File: src/rtl/control_unit_pkg.sv
// Shared encodings for the control unit: opcodes, ALU ops, FSM states, funsel and mux source codes.
// Pure declarations, no latency; no flow control.
package control_unit_pkg;

    localparam logic [3:0] OP_LDI  = 4'h0;
    localparam logic [3:0] OP_LD   = 4'h1;
    localparam logic [3:0] OP_ST   = 4'h2;
    localparam logic [3:0] OP_MOV  = 4'h3;
    localparam logic [3:0] OP_ADD  = 4'h4;
    localparam logic [3:0] OP_SUB  = 4'h5;
    localparam logic [3:0] OP_AND  = 4'h6;
    localparam logic [3:0] OP_OR   = 4'h7;
    localparam logic [3:0] OP_NOT  = 4'h8;
    localparam logic [3:0] OP_INC  = 4'h9;
    localparam logic [3:0] OP_BRA  = 4'hA;
    localparam logic [3:0] OP_BEQ  = 4'hB;
    localparam logic [3:0] OP_BNE  = 4'hC;
    localparam logic [3:0] OP_LDAR = 4'hD;
    localparam logic [3:0] OP_NOP  = 4'hE;
    localparam logic [3:0] OP_HLT  = 4'hF;

    // ALU function per opcode, index 15 on the left; only opcodes 4..9 are meaningful.
    localparam logic [15:0][3:0] ALU_OP = {
        4'h0, 4'h0, 4'h0, 4'h0, 4'h0, 4'h0,
        4'h9, 4'h2, 4'h8, 4'h7, 4'h6, 4'h4,
        4'h0, 4'h0, 4'h0, 4'h0
    };
    localparam logic [3:0] ALU_PASS_A = 4'h0;

    localparam logic [2:0] ST_T0   = 3'd0;
    localparam logic [2:0] ST_T1   = 3'd1;
    localparam logic [2:0] ST_T2   = 3'd2;
    localparam logic [2:0] ST_T3   = 3'd3;
    localparam logic [2:0] ST_HALT = 3'd4;

    localparam logic [1:0] FS_DEC  = 2'b00;
    localparam logic [1:0] FS_INC  = 2'b01;
    localparam logic [1:0] FS_LOAD = 2'b10;
    localparam logic [1:0] FS_CLR  = 2'b11;

    localparam logic [3:0] ARF_PC     = 4'b0001;
    localparam logic [3:0] ARF_AR     = 4'b0010;
    localparam logic [3:0] ARF_SP     = 4'b0100;
    localparam logic [3:0] ARF_PCPAST = 4'b1000;

    localparam logic [1:0] OUT_PC     = 2'd0;
    localparam logic [1:0] OUT_AR     = 2'd1;
    localparam logic [1:0] OUT_SP     = 2'd2;
    localparam logic [1:0] OUT_PCPAST = 2'd3;

    localparam logic [1:0] MUXA_ALU = 2'd0;
    localparam logic [1:0] MUXA_MEM = 2'd1;
    localparam logic [1:0] MUXA_IR  = 2'd2;
    localparam logic [1:0] MUXA_ARF = 2'd3;

    localparam logic [1:0] MUXB_ALU = 2'd0;
    localparam logic [1:0] MUXB_MEM = 2'd1;
    localparam logic [1:0] MUXB_IR  = 2'd2;
    localparam logic [1:0] MUXB_ARF = 2'd3;

    // Memory write data: ALU result or the RF O1 port.
    localparam logic MUXC_ALU = 1'b0;
    localparam logic MUXC_RF  = 1'b1;

    typedef enum logic [2:0] {
        CLS_ALU,
        CLS_MEM,
        CLS_BR,
        CLS_LDI,
        CLS_MOV,
        CLS_LDAR,
        CLS_NOP,
        CLS_HLT
    } instr_class_t;

    // R1..R4 sit at RF output codes 100..111; 0xx are the temporaries.
    function automatic logic [2:0] rf_osel(input logic [1:0] r);
        return {1'b1, r};
    endfunction

    function automatic logic [3:0] rf_onehot(input logic [1:0] r);
        return 4'b0001 << r;
    endfunction

endpackage

File: src/rtl/control_unit_instr_decoder.sv
// Maps an opcode onto its execution class; purely combinational, zero latency.
// No flow control.
module instr_decoder
    import control_unit_pkg::*;
(
    input  logic [3:0]   i_opcode,
    output instr_class_t o_class
);

    always_comb begin
        o_class = CLS_NOP;
        case (i_opcode)
            OP_LDI:                                         o_class = CLS_LDI;
            OP_LD, OP_ST:                                   o_class = CLS_MEM;
            OP_MOV:                                         o_class = CLS_MOV;
            OP_ADD, OP_SUB, OP_AND, OP_OR, OP_NOT, OP_INC:  o_class = CLS_ALU;
            OP_BRA, OP_BEQ, OP_BNE:                         o_class = CLS_BR;
            OP_LDAR:                                        o_class = CLS_LDAR;
            OP_NOP:                                         o_class = CLS_NOP;
            OP_HLT:                                         o_class = CLS_HLT;
            default:                                        o_class = CLS_NOP;
        endcase
    end

endmodule

File: src/rtl/control_unit.sv
// Moore control FSM: two-cycle byte fetch, then 1 execute cycle (2 for LD/ST); 3 or 4 clocks per instruction.
// No backpressure; reset forces idle outputs plus PC/AR/SP clear without waiting for a clock.
module control_unit
    import control_unit_pkg::*;
(
    input  logic        clock,
    input  logic        reset_n,
    input  logic [15:0] ir_in,
    input  logic [3:0]  alu_flag,
    output logic        IR_enable,
    output logic        IR_lh,
    output logic [1:0]  funsel_IR,
    output logic [3:0]  regsel_arf,
    output logic [1:0]  funsel_arf,
    output logic [1:0]  outasel,
    output logic [1:0]  outbsel,
    output logic [3:0]  regsel_rf,
    output logic [3:0]  rf_tsel,
    output logic [1:0]  funsel_rf,
    output logic [2:0]  rf_o1sel,
    output logic [2:0]  rf_o2sel,
    output logic [3:0]  funsel_alu,
    output logic [1:0]  MUXSelA,
    output logic [1:0]  MUXSelB,
    output logic        MUXSelC,
    output logic        wrMEM,
    output logic        csMEM,
    output logic        halted
);

    logic [2:0]   r_state;
    logic [2:0]   w_next_state;
    logic         r_z;
    logic [3:0]   w_opcode;
    logic [1:0]   w_rd;
    logic [1:0]   w_rs;
    logic         w_br_take;
    instr_class_t w_class;
    logic         w_unused;

    assign w_opcode = ir_in[15:12];
    assign w_rd     = ir_in[11:10];
    assign w_rs     = ir_in[9:8];
    // The immediate reaches the datapath through the IR mux path, and only Z is kept from the flags.
    assign w_unused = ^{ir_in[7:0], alu_flag[2:0]};

    instr_decoder u_dec (
        .i_opcode (w_opcode),
        .o_class  (w_class)
    );

    assign w_br_take = (w_opcode == OP_BRA)
                     | ((w_opcode == OP_BEQ) &  r_z)
                     | ((w_opcode == OP_BNE) & ~r_z);

    always_comb begin
        w_next_state = ST_T0;
        case (r_state)
            ST_T0:   w_next_state = ST_T1;
            ST_T1:   w_next_state = ST_T2;
            ST_T2: begin
                if (w_class == CLS_MEM)      w_next_state = ST_T3;
                else if (w_class == CLS_HLT) w_next_state = ST_HALT;
                else                         w_next_state = ST_T0;
            end
            ST_T3:   w_next_state = ST_T0;
            ST_HALT: w_next_state = ST_HALT;
            default: w_next_state = ST_T0;
        endcase
    end

    always_ff @(posedge clock or negedge reset_n) begin
        if (!reset_n) begin
            r_state <= ST_T0;
            r_z     <= 1'b0;
        end else begin
            r_state <= w_next_state;
            if ((r_state == ST_T2) && (w_class == CLS_ALU)) begin
                r_z <= alu_flag[3];
            end
        end
    end

    always_comb begin
        IR_enable  = 1'b0;
        IR_lh      = 1'b0;
        funsel_IR  = 2'b00;
        regsel_arf = 4'b0000;
        funsel_arf = 2'b00;
        outasel    = 2'b00;
        outbsel    = 2'b00;
        regsel_rf  = 4'b0000;
        rf_tsel    = 4'b0000;
        funsel_rf  = 2'b00;
        rf_o1sel   = 3'b000;
        rf_o2sel   = 3'b000;
        funsel_alu = 4'b0000;
        MUXSelA    = 2'b00;
        MUXSelB    = 2'b00;
        MUXSelC    = 1'b0;
        wrMEM      = 1'b0;
        csMEM      = 1'b1;
        halted     = 1'b0;

        // Reset overrides the state decode so an in-flight store is dropped at once.
        if (!reset_n) begin
            regsel_arf = ARF_PC | ARF_AR | ARF_SP;
            funsel_arf = FS_CLR;
        end else begin
            case (r_state)
                ST_T0, ST_T1: begin
                    IR_enable  = 1'b1;
                    IR_lh      = (r_state == ST_T1);
                    funsel_IR  = FS_LOAD;
                    regsel_arf = ARF_PC;
                    funsel_arf = FS_INC;
                    outbsel    = OUT_PC;
                    csMEM      = 1'b0;
                end
                ST_T2: begin
                    case (w_class)
                        CLS_ALU: begin
                            rf_o1sel   = rf_osel(w_rd);
                            rf_o2sel   = rf_osel(w_rs);
                            funsel_alu = ALU_OP[w_opcode];
                            MUXSelA    = MUXA_ALU;
                            regsel_rf  = rf_onehot(w_rd);
                            funsel_rf  = FS_LOAD;
                        end
                        CLS_MEM: begin
                            outbsel = OUT_AR;
                            csMEM   = 1'b0;
                        end
                        CLS_BR: begin
                            if (w_br_take) begin
                                MUXSelB    = MUXB_IR;
                                regsel_arf = ARF_PC;
                                funsel_arf = FS_LOAD;
                            end
                        end
                        CLS_LDI: begin
                            MUXSelA   = MUXA_IR;
                            regsel_rf = rf_onehot(w_rd);
                            funsel_rf = FS_LOAD;
                        end
                        CLS_MOV: begin
                            rf_o1sel   = rf_osel(w_rs);
                            funsel_alu = ALU_PASS_A;
                            MUXSelA    = MUXA_ALU;
                            regsel_rf  = rf_onehot(w_rd);
                            funsel_rf  = FS_LOAD;
                        end
                        CLS_LDAR: begin
                            MUXSelB    = MUXB_IR;
                            regsel_arf = ARF_AR;
                            funsel_arf = FS_LOAD;
                        end
                        default: begin
                        end
                    endcase
                end
                ST_T3: begin
                    outbsel = OUT_AR;
                    csMEM   = 1'b0;
                    if (w_opcode == OP_LD) begin
                        MUXSelA   = MUXA_MEM;
                        regsel_rf = rf_onehot(w_rd);
                        funsel_rf = FS_LOAD;
                    end else begin
                        wrMEM    = 1'b1;
                        MUXSelC  = MUXC_RF;
                        rf_o1sel = rf_osel(w_rs);
                    end
                end
                ST_HALT: begin
                    halted = 1'b1;
                end
                default: begin
                end
            endcase
        end
    end

endmodule

File: config.mk
export PLATFORM = ihp-sg13g2
export DESIGN_NAME = control_unit
export DESIGN_NICKNAME = d
export VERILOG_FILES = /design/src/rtl/control_unit_pkg.sv /design/src/rtl/control_unit_instr_decoder.sv /design/src/rtl/control_unit.sv
export SDC_FILE = /design/constraint.sdc
export NUM_CORES = 1
export LEC_CHECK = 0
export BUFFER_PORTS_ARGS = -buffer_cell sg13g2_buf_4
export CORE_AREA = 18 18 81 84
export DETAILED_ROUTE_END_ITERATION = 10
export DIE_AREA = 0 0 99 102
export PLACE_DENSITY_LB_ADDON = 0.3
export SKIP_CTS_REPAIR_TIMING = 1
export SYNTH_ARGS = -nofsm -noshare
export SYNTH_HDL_FRONTEND = slang
export SYNTH_SLANG_ARGS = --single-unit
File: constraint.sdc
create_clock -name clock -period 1.95 [get_ports clock]
set_input_delay 0.39 -clock clock [delete_from_list [all_inputs] [get_ports clock]]
set_output_delay 0.39 -clock clock [all_outputs]
set_load 0.01 [all_outputs]
After elaboration in Yosys (flattened, before gate mapping)
Memories as Yosys holds them, arrays and structs flattened.
Cells that the tools add are included.
{ "classes": {"order_cmp": 1, "n_eq_ne": 14, "shift": 1, "n_mux": 53, "bitwise": 5, "reduce_logical": 6} }
{ "ops": {"columns": ["op", "count"], "rows": [
  ["$mux 4", 7],
  ["$mux 3", 8],
  ["$pmux 2 s2", 6],
  ["$mux 2", 11],
  ["$mux 1", 15],
  ["$eq 3x2->1 const B", 4],
  ["$eq 3x3->1 const B", 4],
  ["$eq 4x4->1 const B", 3],
  ["$pmux 3 s2", 2],
  ["$pmux 3 s4", 1],
  ["$pmux 4 s2", 1],
  ["$eq 3x1->1 const B", 2],
  ["$logic_not 3->1", 2],
  ["$reduce_or 3->1", 2],
  ["$lt 4x5->1 const B", 1],
  ["$eq 4x1->1 const B", 1],
  ["$pmux 1 s2", 2],
  ["$shl 1x2->4 const A", 1],
  ["$and 1x1->1", 2],
  ["$or 1x1->1", 2],
  ["$reduce_or 2->1", 1],
  ["$logic_and 1x1->1", 1],
  ["$not 1->1", 1]
]} }
{ "totals": {"reg_bits": 4, "mem_bits_ro": 112, "output_inout_bits": 42, "elab_cells": 84, "mem_count": 2} }
{ "mem_list": {"columns": ["name", "words", "width", "rd", "rd_clocked_by_memory_dff", "write_ports", "line_no", "source"], "rows": [
  ["(no name shown)", 16, 4, 1, 0, 0, "control_unit.sv:125", "funsel_alu = ALU_OP[w_opcode];"],
  ["(no name shown)", 16, 3, 1, 0, 0, "control_unit_instr_decoder.sv:12", "case (i_opcode)"]
]} }

Logic depth before layout (Yosys ltp)
Gate-level depths: netlist of the first run.
{ "depth": {"word_depth": 8, "depth_mapped": 6} }

Modules after synthesis
A second synthesis of the first run with hierarchy kept.
{ "hier_totals": {"cells_unflattened": 121, "hier_area_um2": 1255.5} }
{ "by_module_without_submodules": {"columns": ["mod", "instances", "cells_each", "area_each_um2"], "rows": [
  ["control_unit", 1, 110, 1155.7],
  ["instr_decoder", 1, 11, 99.8]
]} }

Worst setup path after synthesis of the first run
OpenSTA, ideal clock, no wires.
{ "synth_timing": {"path_kind": "input-to-output", "startpoint": "input ir_in[14]", "endpoint": "output regsel_rf[0]", "t_arrival_ns": 0.963, "required_ns": 1.560, "path_slack_ns": 0.597, "cell_stages": 5, "path_buffers": 1, "cell_sequence": "buf_8 or2_2 nor3_2 a22oi_1 nor3_1"} }
{ "synth_between": {"elab_chain_cells": 6, "elab_cells_between_ends": 10, "classes_between": "eq/ne: 3; mux: 4; reduce/logical: 2; memory: 1"} }
{ "synth_lines": {"columns": ["item", "line_no", "source"], "rows": [
  ["start, declared", "control_unit.sv:8", "input logic [15:0] ir_in,"],
  ["$mem_v2 16x3", null, null],
  ["$eq 3x2->1, or another cell as far along", "control_unit.sv:121", "case (w_class)"],
  ["$reduce_or 3->1 (no line)", null, null],
  ["$mux 4", null, null],
  ["$pmux 4 s2 *", "control_unit.sv:110", "case (r_state)"],
  ["$mux 4 *", "control_unit.sv:106", "if (!reset_n) begin"],
  ["end, declared", "control_unit.sv:17", "output logic [3:0] regsel_rf,"]
]} }
Mark *: on every way between the ends. The rest lies on a longest branch, timed or not.

Worst setup path after layout of the first run
{ "layout_timing": {"startpoint": "input ir_in[13]", "endpoint": "output regsel_rf[0]"} }
Same word-level chain as after synthesis.

==> reports/metrics.yaml, run 1 <==
pwr:
  p_int_w: 0.0003376
  sw_frac_of_total: 0.3842
  peakVddDrop_mv: 1.472
  clkPwrFrac: 0.096
  powerDensity_nw_per_um2: 295.5
  p_leak_nw: 144.3
  power_frac_comb: 0.585
  power_switching_w: 0.0002107
  p_total_w: 0.0005484
  seq_power_share: 0.319
timing:
  relSlewSlack: 0.9100
  drv_fanout: 0
  finalMaxSlewViolations: 0
  finalCriticalPeriod_ns: 1.662
  rsz0062_at_grt: "no"
  max_clock_freq_mhz: 601.5
  hold_viol_final: 0
  tns_ns: 0
  tightestPinTransition_ns: 0.2256
  finalSetupViolCount: 0
  period_share: 0.8525
  clock_skew_ns: 0.002539
setup_path:
  crit_fanout: 8
  slowest_delay_ns: 0.17
  required_ns: 1.56
  path_class: "input pin to primary output"
  crit_arrival_ns: 1.27
  cp-start-kind: "input pin"
  endpoint_kind: "primary output"
  cp_common_cell: "buf_4"
  critPathSlowestCell: "buf_1"
  crit_path_cell_trace: "buf_4 > buf_1 > xnor2_1 > nor3_2 > a22oi_1 > nor3_1 > buf_4"
yosys:
  synth_xor_area_frac: 0.01096
  syn-cell-area_um2: 1325
  synth-simple-area-share: 0.4233
  ys_seq_area_frac: 0.1480
  ys_ff_latch: 4
  synth_compound_area_frac: 0.1917
  synthMuxAreaShare: 0.01370
  synth_comb_area_leader: "simple AND/OR/NAND/NOR gates"
  syn_area_per_cell_um2: 10.86
  ys_types: 30
  ys_warn_count: 1
  syn_inst: 122
layout:
  area_growth_pct: 40.14
  nFillCells: 272
  drive_gt1_frac: 0.3273
  fin_nets: 189
  diodes: 0
  multiInputGateArea_um2: 847.3
  final-seq-area_um2: 196.0
route:
  antenna_left: 0
  wl_mm: 3.718
  wl_per_cell_um: 22.53
  via_count: 866
  dr.pass1.iters: 4
  drc: 0
  drtIter0Drc: 58
  viasPerCell: 5.248
place:
  place_hpwl_mm: 3.236
  gp_congestion: 0.5649
  numPortBuffers: 41
floorplanning:
  ios: 64
  dieArea_um2: 10100
  core_area_um2: 4010
  rows: 17
  initial_core_util: 0.3303
  die_width_um: 99
  die_h_um: 102
  nWellTaps: 0
worst_hold_path:
  min_path_type: "register to register"
clock_network:
  clkSlewWorstSetupHoldPaths_ns: 0.03
  clk_latency_ns: 0.14
  cts_made_buffers: 3
  cts_tree: "done"
  cts_sinks: 4
  cts-root-buf: "buf_2"
  cts_max_path_buffers: 2
  h-tree-depth: 1
run:
  cap_violations: 0
global_routing:
  track_usage: 0.05236
  grt_pass1_vias: 899
  grt_overflow: 0
  grt_max_degree: 9
  grt_pass1_wl_mm: 5.860
  antenna_found_initial: 0
outcome:
  status: "finished clean"
## layout make-up
type                    instances  area share
multi-input cells              89      0.4565
repair buffers                 49      0.3519
flip-flops and latches          4      0.1056
tie cells                      11     0.04301
inverters                       9     0.02835
clock buffers                   3     0.01466
## flip-flops by register name, indices dropped and copies added, names as in the netlist
register  count
r_state       3
r_z           1
## worst max-delay path, delay by kind of cell
kind	cells	cell delay (ns)
compound gates	1	0.14
xor+xnor	1	0.13
buf+inv	3	0.40
simple gates	2	0.22
## Yosys cell counts
cell      instances  share of area
a21o_1            1         0.0096
a21oi_1           9          0.062
a22oi_1           3          0.025
and2_1            7          0.048
and2_2            1         0.0082
and3_1            2          0.019
buf_1            13          0.071
buf_2             1         0.0068
buf_8             5          0.089
dfrbpq_1          4           0.15
inv_1             7          0.029
inv_2             2          0.011
mux2_1            1          0.014
nand2_1           9          0.049
nand2_2           1         0.0082
nand2b_1          6          0.041
nand3_1           7          0.048
nand3b_1          1         0.0096
nand4_1           1         0.0082
nor2_1            3          0.016
nor2_2            2          0.016
nor2b_1           5          0.034
nor2b_2           2          0.019
nor3_1           10          0.068
nor3_2            1          0.012
nor4_1            1         0.0082
o21ai_1          14          0.096
or2_2             1         0.0082
tielo             1         0.0055
xnor2_1           1          0.011
## power by group through the flow
stage	Sequential (W)	Clock (W)	Combinational, W
after floorplan	0.000173	0	0.000220
after global placement	0.000177	0	0.000313
after detailed placement	0.000177	0	0.000321
after CTS	0.000176	0.0000527	0.000323
after global routing	0.000179	0.0000568	0.000354
final	0.000175	0.0000524	0.000321
## layout by cell type (no fill, tap or decap), drive strengths merged, types with 7 or more instances in the layout
master and n:
buf 52, o21ai 14, tielo 11, nor3 11, nand2 10, a21oi 9, inv 9, and2 8
nand3 7, nor2b 7
## through the flow
stage	instance area (um2)	worst slack [ns]	hold WS, ns	utilization	cells
after floorplan	1397	0.5971	0.3163	-	132
after detailed placement	1829	0.2923	0.3024	0.4561	162
after CTS	1856	0.2925	0.3114	0.4629	165
final	1856	0.2876	0.3073	0.4629	165
after global placement	1829	0.3558	0.3031	0.4561	162
after global routing	1856	0.1715	0.3369	0.4629	165
## kinds of logic (layout without fill, tap and decap cells)
logic type / Yosys count / after routing
simple gates: 60 / 60
flops: 4 / 4
mux: 1 / 1
xor+xnor: 1 / 1
other cells: 1 / 11
buf+inv: 28 / 61
compound gates: 27 / 27
## routing by layer
| metal | track usage | up-vias | routed length, um |
|---|---|---|---|
| Metal1 | - | 475 | - |
| Metal2 | 0.1288 | 385 | 1903 |
| Metal3 | 0.08473 | 6 | 1794 |
| Metal4 | 0 | 0 | 19 |
| Metal5 | 0 | - | 0 |
## worst paths after layout
path,depth (start not counted),slack (ns),startpoint,end
max in group asynchronous,2,1.29,reset_n,r_state[2]
worst min register to register,1,0.31,r_state[0],r_state[2]
min in group asynchronous,2,0.64,reset_n,r_z
worst min-delay path,1,0.31,r_state[0],r_state[2]
worst max register to register,4,1.12,r_state[0],r_z
worst max-delay path,7,0.29,ir_in[13],regsel_rf[0]
No activity file was read; power rests on OpenSTA's default activity.
==> run 2, diff against run 1 <==
--- a/config.mk
+++ b/config.mk
@@ -9,7 +9,7 @@
 export CORE_AREA = 18 18 81 84
 export DETAILED_ROUTE_END_ITERATION = 10
 export DIE_AREA = 0 0 99 102
-export PLACE_DENSITY_LB_ADDON = 0.3
+export PLACE_DENSITY_LB_ADDON = 0.12
 export SKIP_CTS_REPAIR_TIMING = 1
 export SYNTH_ARGS = -nofsm -noshare
 export SYNTH_HDL_FRONTEND = slang
==> run 2 against run 1 <==
Against the previous run:
- cell count is 0.61% higher
- non-clock buffer count is 1 higher
- via count is 0.69% higher
- setup slack better by 0.0041 ns
- maximum frequency is 0.25% higher
- largest cell class unchanged
- largest power group unchanged
- clock power is 3% lower
- sequential cell count stayed put
==> reports/metrics.yaml, run 2 (synthesized netlist as in run 1, its figures left out) <==
timing:
  drv_fanout: 0  # unchanged
  period_share: 0.8504  # was 0.8525
  tns_ns: 0  # unchanged
  relSlewSlack: 0.9125  # was 0.9100
  finalCriticalPeriod_ns: 1.658  # was 1.662 ns
  clock_skew_ns: 0.0009574  # was 0.002539 ns
  setup_ws_ns: 0.2917  # was 0.2876 ns
  rsz0062_at_grt: "no"  # unchanged
  max_clock_freq_mhz: 603.0  # was 601.5 MHz
  finalMaxSlewViolations: 0  # unchanged
  hold_viol_final: 0  # unchanged
  finalSetupViolCount: 0  # unchanged
  tightestPinTransition_ns: 0.2195  # was 0.2256 ns
setup_path:
  required_ns: 1.56  # about the same
  crit_end: "regsel_rf[2]"  # was regsel_rf[0]
  crit_family: "simple AND/OR/NAND/NOR gates"  # was buffers and inverters
  worstReg2RegEnd: "r_z"  # unchanged
  cp-start-kind: "register"  # was input pin
  crit_fanout: 8  # unchanged
  path_class: "register to primary output"  # was input pin to primary output
  crit_arrival_ns: 1.27  # about the same
  crit_buf_inv: 2  # was 3
  endpoint_kind: "primary output"  # unchanged
  reg2reg_depth: 4  # unchanged
  path_depth: 6  # was 7
  slowest_delay_ns: 0.20  # was 0.17 ns
  reg2reg_from: "r_state[1]"  # was r_state[0]
  reg2reg_slack_ns: 1.06  # was 1.12 ns
  crit_path_cell_trace: "buf_1 > nand3b_1 > nor3_1 > a22oi_1 > nor3_1 > buf_4"  # was buf_4 > buf_1 > xnor2_1 > nor3_2 > a22oi_1 > nor3_1 > buf_4
  cp_common_cell: "nor3_1"  # was buf_4
  critPathSlowestCell: "nand3b_1"  # was buf_1
  crit_path_start: "r_state[1]"  # was ir_in[13]
floorplanning:
  core_area_um2: 4010  # unchanged
  ios: 64  # unchanged
  nWellTaps: 0  # unchanged
  rows: 17  # unchanged
  die_h_um: 102  # unchanged
  die_width_um: 99  # unchanged
  dieArea_um2: 10100  # unchanged
  initial_core_util: 0.3303  # unchanged
layout:
  area_growth_pct: 40.69  # was 40.14%
  final_core_util: 0.4647  # was 0.4629
  mostFrequentLayoutCells: "buf_4, o21ai_1, tielo"  # unchanged
  reg_top3: "r_state x3, r_z x1"  # unchanged
  fin_nets: 190  # was 189
  largest_register_ffs: 3  # unchanged
  final_common_cell: "buf_4"  # unchanged
  drive_gt1_frac: 0.3253  # was 0.3273
  diodes: 0  # unchanged
  top_register: "r_state"  # unchanged
clock_network:
  cts-root-buf: "buf_2"  # unchanged
  clkSlewWorstSetupHoldPaths_ns: 0.03  # about the same
  h-tree-depth: 1  # unchanged
  cts_max_path_buffers: 2  # unchanged
  cts_sinks: 4  # unchanged
  cts_tree: "done"  # unchanged
  cts_made_buffers: 3  # unchanged
  clk_latency_ns: 0.13  # was 0.14 ns
pwr:
  p_leak_nw: 146.4  # was 144.3 nW
  powerDensity_nw_per_um2: 292.9  # was 295.5 nW/um2
  peakVddDrop_mv: 1.149  # was 1.472 mV
route:
  drc: 0  # unchanged
  antenna_left: 0  # unchanged
  viasPerCell: 5.253  # was 5.248
  wl_mm: 3.796  # was 3.718 mm
  drtIter0Drc: 33  # was 58
  via_count: 872  # was 866
  wl_per_cell_um: 22.87  # was 22.53 um
  dr.pass1.iters: 4  # unchanged
worst_hold_path:
  min_path_type: "register to register"  # unchanged
outcome:
  status: "finished clean"  # unchanged
global_routing:
  grt_pass1_vias: 928  # was 899
  grt_max_degree: 9  # unchanged
  antenna_found_initial: 0  # unchanged
  grt_overflow: 0  # unchanged
  grt_pass1_wl_mm: 6.177  # was 5.860 mm
  track_usage: 0.05465  # was 0.05236
place:
  pre_cts_slack_ns: 0.2954  # was 0.2923 ns
  gp_congestion: 0.5574  # was 0.5649
  numPortBuffers: 41  # unchanged
  place_hpwl_mm: 3.280  # was 3.236 mm
run:
  cap_violations: 0  # unchanged
run 2: layout make-up:
type / instances / area (um2)
fill: 259 / 2146
multi-input combinational: 89 / 847.3
timing repair buffer: 50 / 660.4
sequential: 4 / 196.0
tie: 11 / 79.83
inverter: 9 / 52.62
clock buffer: 3 / 27.22
run 2: worst min path at each step:
| stage | startpoint | endpoint | slack (ns) | cells past startpoint |
|---|---|---|---|---|
| floorplan | r_state[0] | r_state[2] | 0.32 | 2 |
| global placement | r_state[0] | r_state[2] | 0.31 | 1 |
| detailed placement | r_state[0] | r_state[2] | 0.31 | 1 |
| CTS | r_state[0] | r_state[2] | 0.32 | 1 |
| global route | r_state[0] | r_state[2] | 0.33 | 1 |
| finish | r_state[0] | r_state[2] | 0.32 | 1 |
run 2: where the power goes:
part	total [W]	switching (W)	internal, W
Combinational	0.000320	0.000166	0.000154
Sequential	0.000175	0.0000214	0.000154
Clock	0.0000506	0.0000205	0.0000300
run 2: stage by stage:
step	std cells	total power, W	hold WS (ns)	area [um2]
after detailed placement	163	0.0004981	0.3145	1836
after CTS	166	0.0005501	0.3203	1863
after global routing	166	0.0005953	0.3334	1863
after floorplan	132	0.0003925	0.3163	1397
after global placement	163	0.0004939	0.3140	1836
final	166	0.0005459	0.3184	1863
run 2: worst reg2reg max path, delay by kind of cell (launching register included):
family                 cells  stage delay [ns]
flip-flops                 1             0.18
buffers and inverters      1             0.14
AND/OR/NAND/NOR            2             0.30
multiplexers               1             0.15
run 2: per-layer routing:
metal | up-vias | global-route usage | wire, um
Metal3 | 2 | 0.09365 | 1811
Metal5 | - | 0 | 0
Metal2 | 393 | 0.1279 | 1977
Metal1 | 477 | - | -
Metal4 | 0 | 0 | 6
==> run 3, diff against run 2 <==
--- a/config.mk
+++ b/config.mk
@@ -9,6 +9,7 @@
 export CORE_AREA = 18 18 81 84
 export DETAILED_ROUTE_END_ITERATION = 10
 export DIE_AREA = 0 0 99 102
+export GPL_TIMING_DRIVEN = 0
 export PLACE_DENSITY_LB_ADDON = 0.12
 export SKIP_CTS_REPAIR_TIMING = 1
 export SYNTH_ARGS = -nofsm -noshare
==> run 3 against run 2 <==
Against the previous run:
- final area grew 12%
- wire length grew 4.0%
- die area is the same
- first-iteration DRC count grew 140%
- count of clock-buffer cells in the layout is the same
- power grew 9.4%
- non-clock buffer count grew 19
- cell count grew 11%
- critical path type is now input pin to primary output
- critical endpoint is now regsel_rf[0]
- highest routed layer unchanged
==> reports/metrics.yaml, run 3 (synthesized netlist as in run 1, its figures left out) <==
setup_path:
  cp-start-kind: "input pin"  # was register
  worstReg2RegEnd: "r_z"  # unchanged
  reg2reg_slack_ns: 0.89  # was 1.06 ns
  path_class: "input pin to primary output"  # was register to primary output
  reg2reg_depth: 6  # was 4
  crit_arrival_ns: 1.41  # was 1.27 ns
  endpoint_kind: "primary output"  # unchanged
  slowest_delay_ns: 0.19  # was 0.20 ns
  required_ns: 1.56  # about the same
  crit_path_cell_trace: "buf_4 > buf_1 > nand3b_1 > nor3_1 > a22oi_1 > nor3_1 > buf_4"  # was buf_1 > nand3b_1 > nor3_1 > a22oi_1 > nor3_1 > buf_4
  critPathSlowestCell: "nand3b_1"  # unchanged
  crit_fanout: 8  # unchanged
  reg2reg_from: "r_state[0]"  # was r_state[1]
layout:
  nFillCells: 258  # was 259
  drive_gt1_frac: 0.3243  # was 0.3253
  multiInputGateArea_um2: 847.3  # unchanged
  final_core_util: 0.5199  # was 0.4647
  mostFrequentLayoutCells: "buf_4, buf_1, o21ai_1"  # was buf_4, o21ai_1, tielo
  top_register: "r_state"  # unchanged
  fin_nets: 209  # was 190
  diodes: 0  # unchanged
  final_common_cell: "buf_4"  # unchanged
  reg_top3: "r_state x3, r_z x1"  # unchanged
  largest_register_ffs: 3  # unchanged
  final-seq-area_um2: 196.0  # unchanged
  area_growth_pct: 57.40  # was 40.69%
timing:
  rsz0062_at_grt: "no"  # unchanged
  tightestPinTransition_ns: 0.2266  # was 0.2195 ns
  period_share: 0.9245  # was 0.8504
  hold_viol_final: 0  # unchanged
  max_clock_freq_mhz: 554.7  # was 603.0 MHz
  relSlewSlack: 0.9096  # was 0.9125
  tns_ns: 0  # unchanged
  finalMaxSlewViolations: 0  # unchanged
  finalSetupViolCount: 0  # unchanged
  clock_skew_ns: 0.002388  # was 0.0009574 ns
  finalCriticalPeriod_ns: 1.803  # was 1.658 ns
  drv_fanout: 0  # unchanged
outcome:
  status: "finished clean"  # unchanged
clock_network:
  h-tree-depth: 1  # unchanged
  clk_latency_ns: 0.14  # was 0.13 ns
  cts_sinks: 4  # unchanged
  cts_tree: "done"  # unchanged
  cts-root-buf: "buf_2"  # unchanged
  cts_made_buffers: 3  # unchanged
  clkSlewWorstSetupHoldPaths_ns: 0.03  # about the same
  cts_max_path_buffers: 2  # unchanged
floorplanning:
  core_area_um2: 4010  # unchanged
  dieArea_um2: 10100  # unchanged
  die_width_um: 99  # unchanged
  rows: 17  # unchanged
  initial_core_util: 0.3303  # unchanged
  die_h_um: 102  # unchanged
  nWellTaps: 0  # unchanged
  ios: 64  # unchanged
pwr:
  powerDensity_nw_per_um2: 286.3  # was 292.9 nW/um2
  p_leak_nw: 134.6  # was 146.4 nW
  peakVddDrop_mv: 1.054  # was 1.149 mV
global_routing:
  grt_overflow: 0  # unchanged
  track_usage: 0.05549  # was 0.05465
  grt_max_degree: 9  # unchanged
  antenna_found_initial: 0  # unchanged
  grt_pass1_vias: 1003  # was 928
  grt_pass1_wl_mm: 6.393  # was 6.177 mm
worst_hold_path:
  hp-start: "r_state[1]"  # was r_state[0]
  min_path_type: "register to register"  # unchanged
  min_delay_path_depth: 2  # was 1
  whs_endpoint: "r_state[2]"  # unchanged
place:
  numPortBuffers: 41  # unchanged
  gp_congestion: 0.5491  # was 0.5574
  place_hpwl_mm: 3.464  # was 3.280 mm
run:
  cap_violations: 0  # unchanged
route:
  wl_per_cell_um: 21.34  # was 22.87 um
  drtIter0Drc: 79  # was 33
  antenna_left: 0  # unchanged
  dr.pass1.iters: 4  # unchanged
  viasPerCell: 4.935  # was 5.253
  drc: 0  # unchanged
  via_count: 913  # was 872
  wl_mm: 3.948  # was 3.796 mm
[run 3: changes by cell type in the layout (fill, tap and decap cells not counted), sizes merged]
cell  change
buf      +19
[run 3: cell type report]
class,instances,share of cell area
buffer,19,0.1062
sequential,4,0.09399
multi-input combinational,89,0.4064
clock buffer,3,0.01305
inverter,9,0.02524
timing repair buffer,50,0.3168
tie,11,0.03829
[run 3: worst max-delay path, delay by kind of cell]
| kind | cells | cell delay [ns] |
|---|---|---|
| compound gates | 1 | 0.18 |
| buf+inv | 3 | 0.36 |
| simple gates | 3 | 0.48 |
[run 3: per-stage QoR]
step	worst slack, ns	instances	area [um2]	power [W]	hold slack, ns
after global routing	0.07076	185	2085	0.0006427	0.3663
after detailed placement	0.1379	182	2058	0.0005492	0.3295
after CTS	0.1354	185	2085	0.0006005	0.3402
final	0.1471	185	2085	0.0005969	0.3393
after floorplan	0.5971	132	1397	0.0003925	0.3163
after global placement	0.3100	173	1992	0.0005280	0.3279
[run 3: power by group]
| group | total, W | switching, W | internal [W] |
|---|---|---|---|
| sequential | 0.000171 | 0.0000169 | 0.000154 |
| combinational | 0.000376 | 0.000183 | 0.000193 |
| clock | 0.0000501 | 0.0000200 | 0.0000300 |
[run 3: worst max-delay path by stage]
| stage | startpoint | endpoint | slack [ns] | cells after the start |
|---|---|---|---|---|
| 2_1_floorplan | ir_in[14] | regsel_rf[0] | 0.60 | 5 |
| 3_3_place_gp | reset_n | regsel_rf[1] | 0.31 | 6 |
| 3_5_place_dp | reset_n | regsel_rf[0] | 0.14 | 7 |
| 4_1_cts | reset_n | regsel_rf[0] | 0.14 | 7 |
| 5_1_grt | reset_n | regsel_rf[2] | 0.07 | 7 |
| 6_report | reset_n | regsel_rf[0] | 0.15 | 7 |
[run 3: metal layers]
metal / global-route usage / vias to the layer above / routed length, um
Metal5: 0 / - / 0
Metal3: 0.08919 / 4 / 1850
Metal2: 0.1373 / 393 / 2079
Metal1: - / 516 / -
Metal4: 0 / 0 / 18
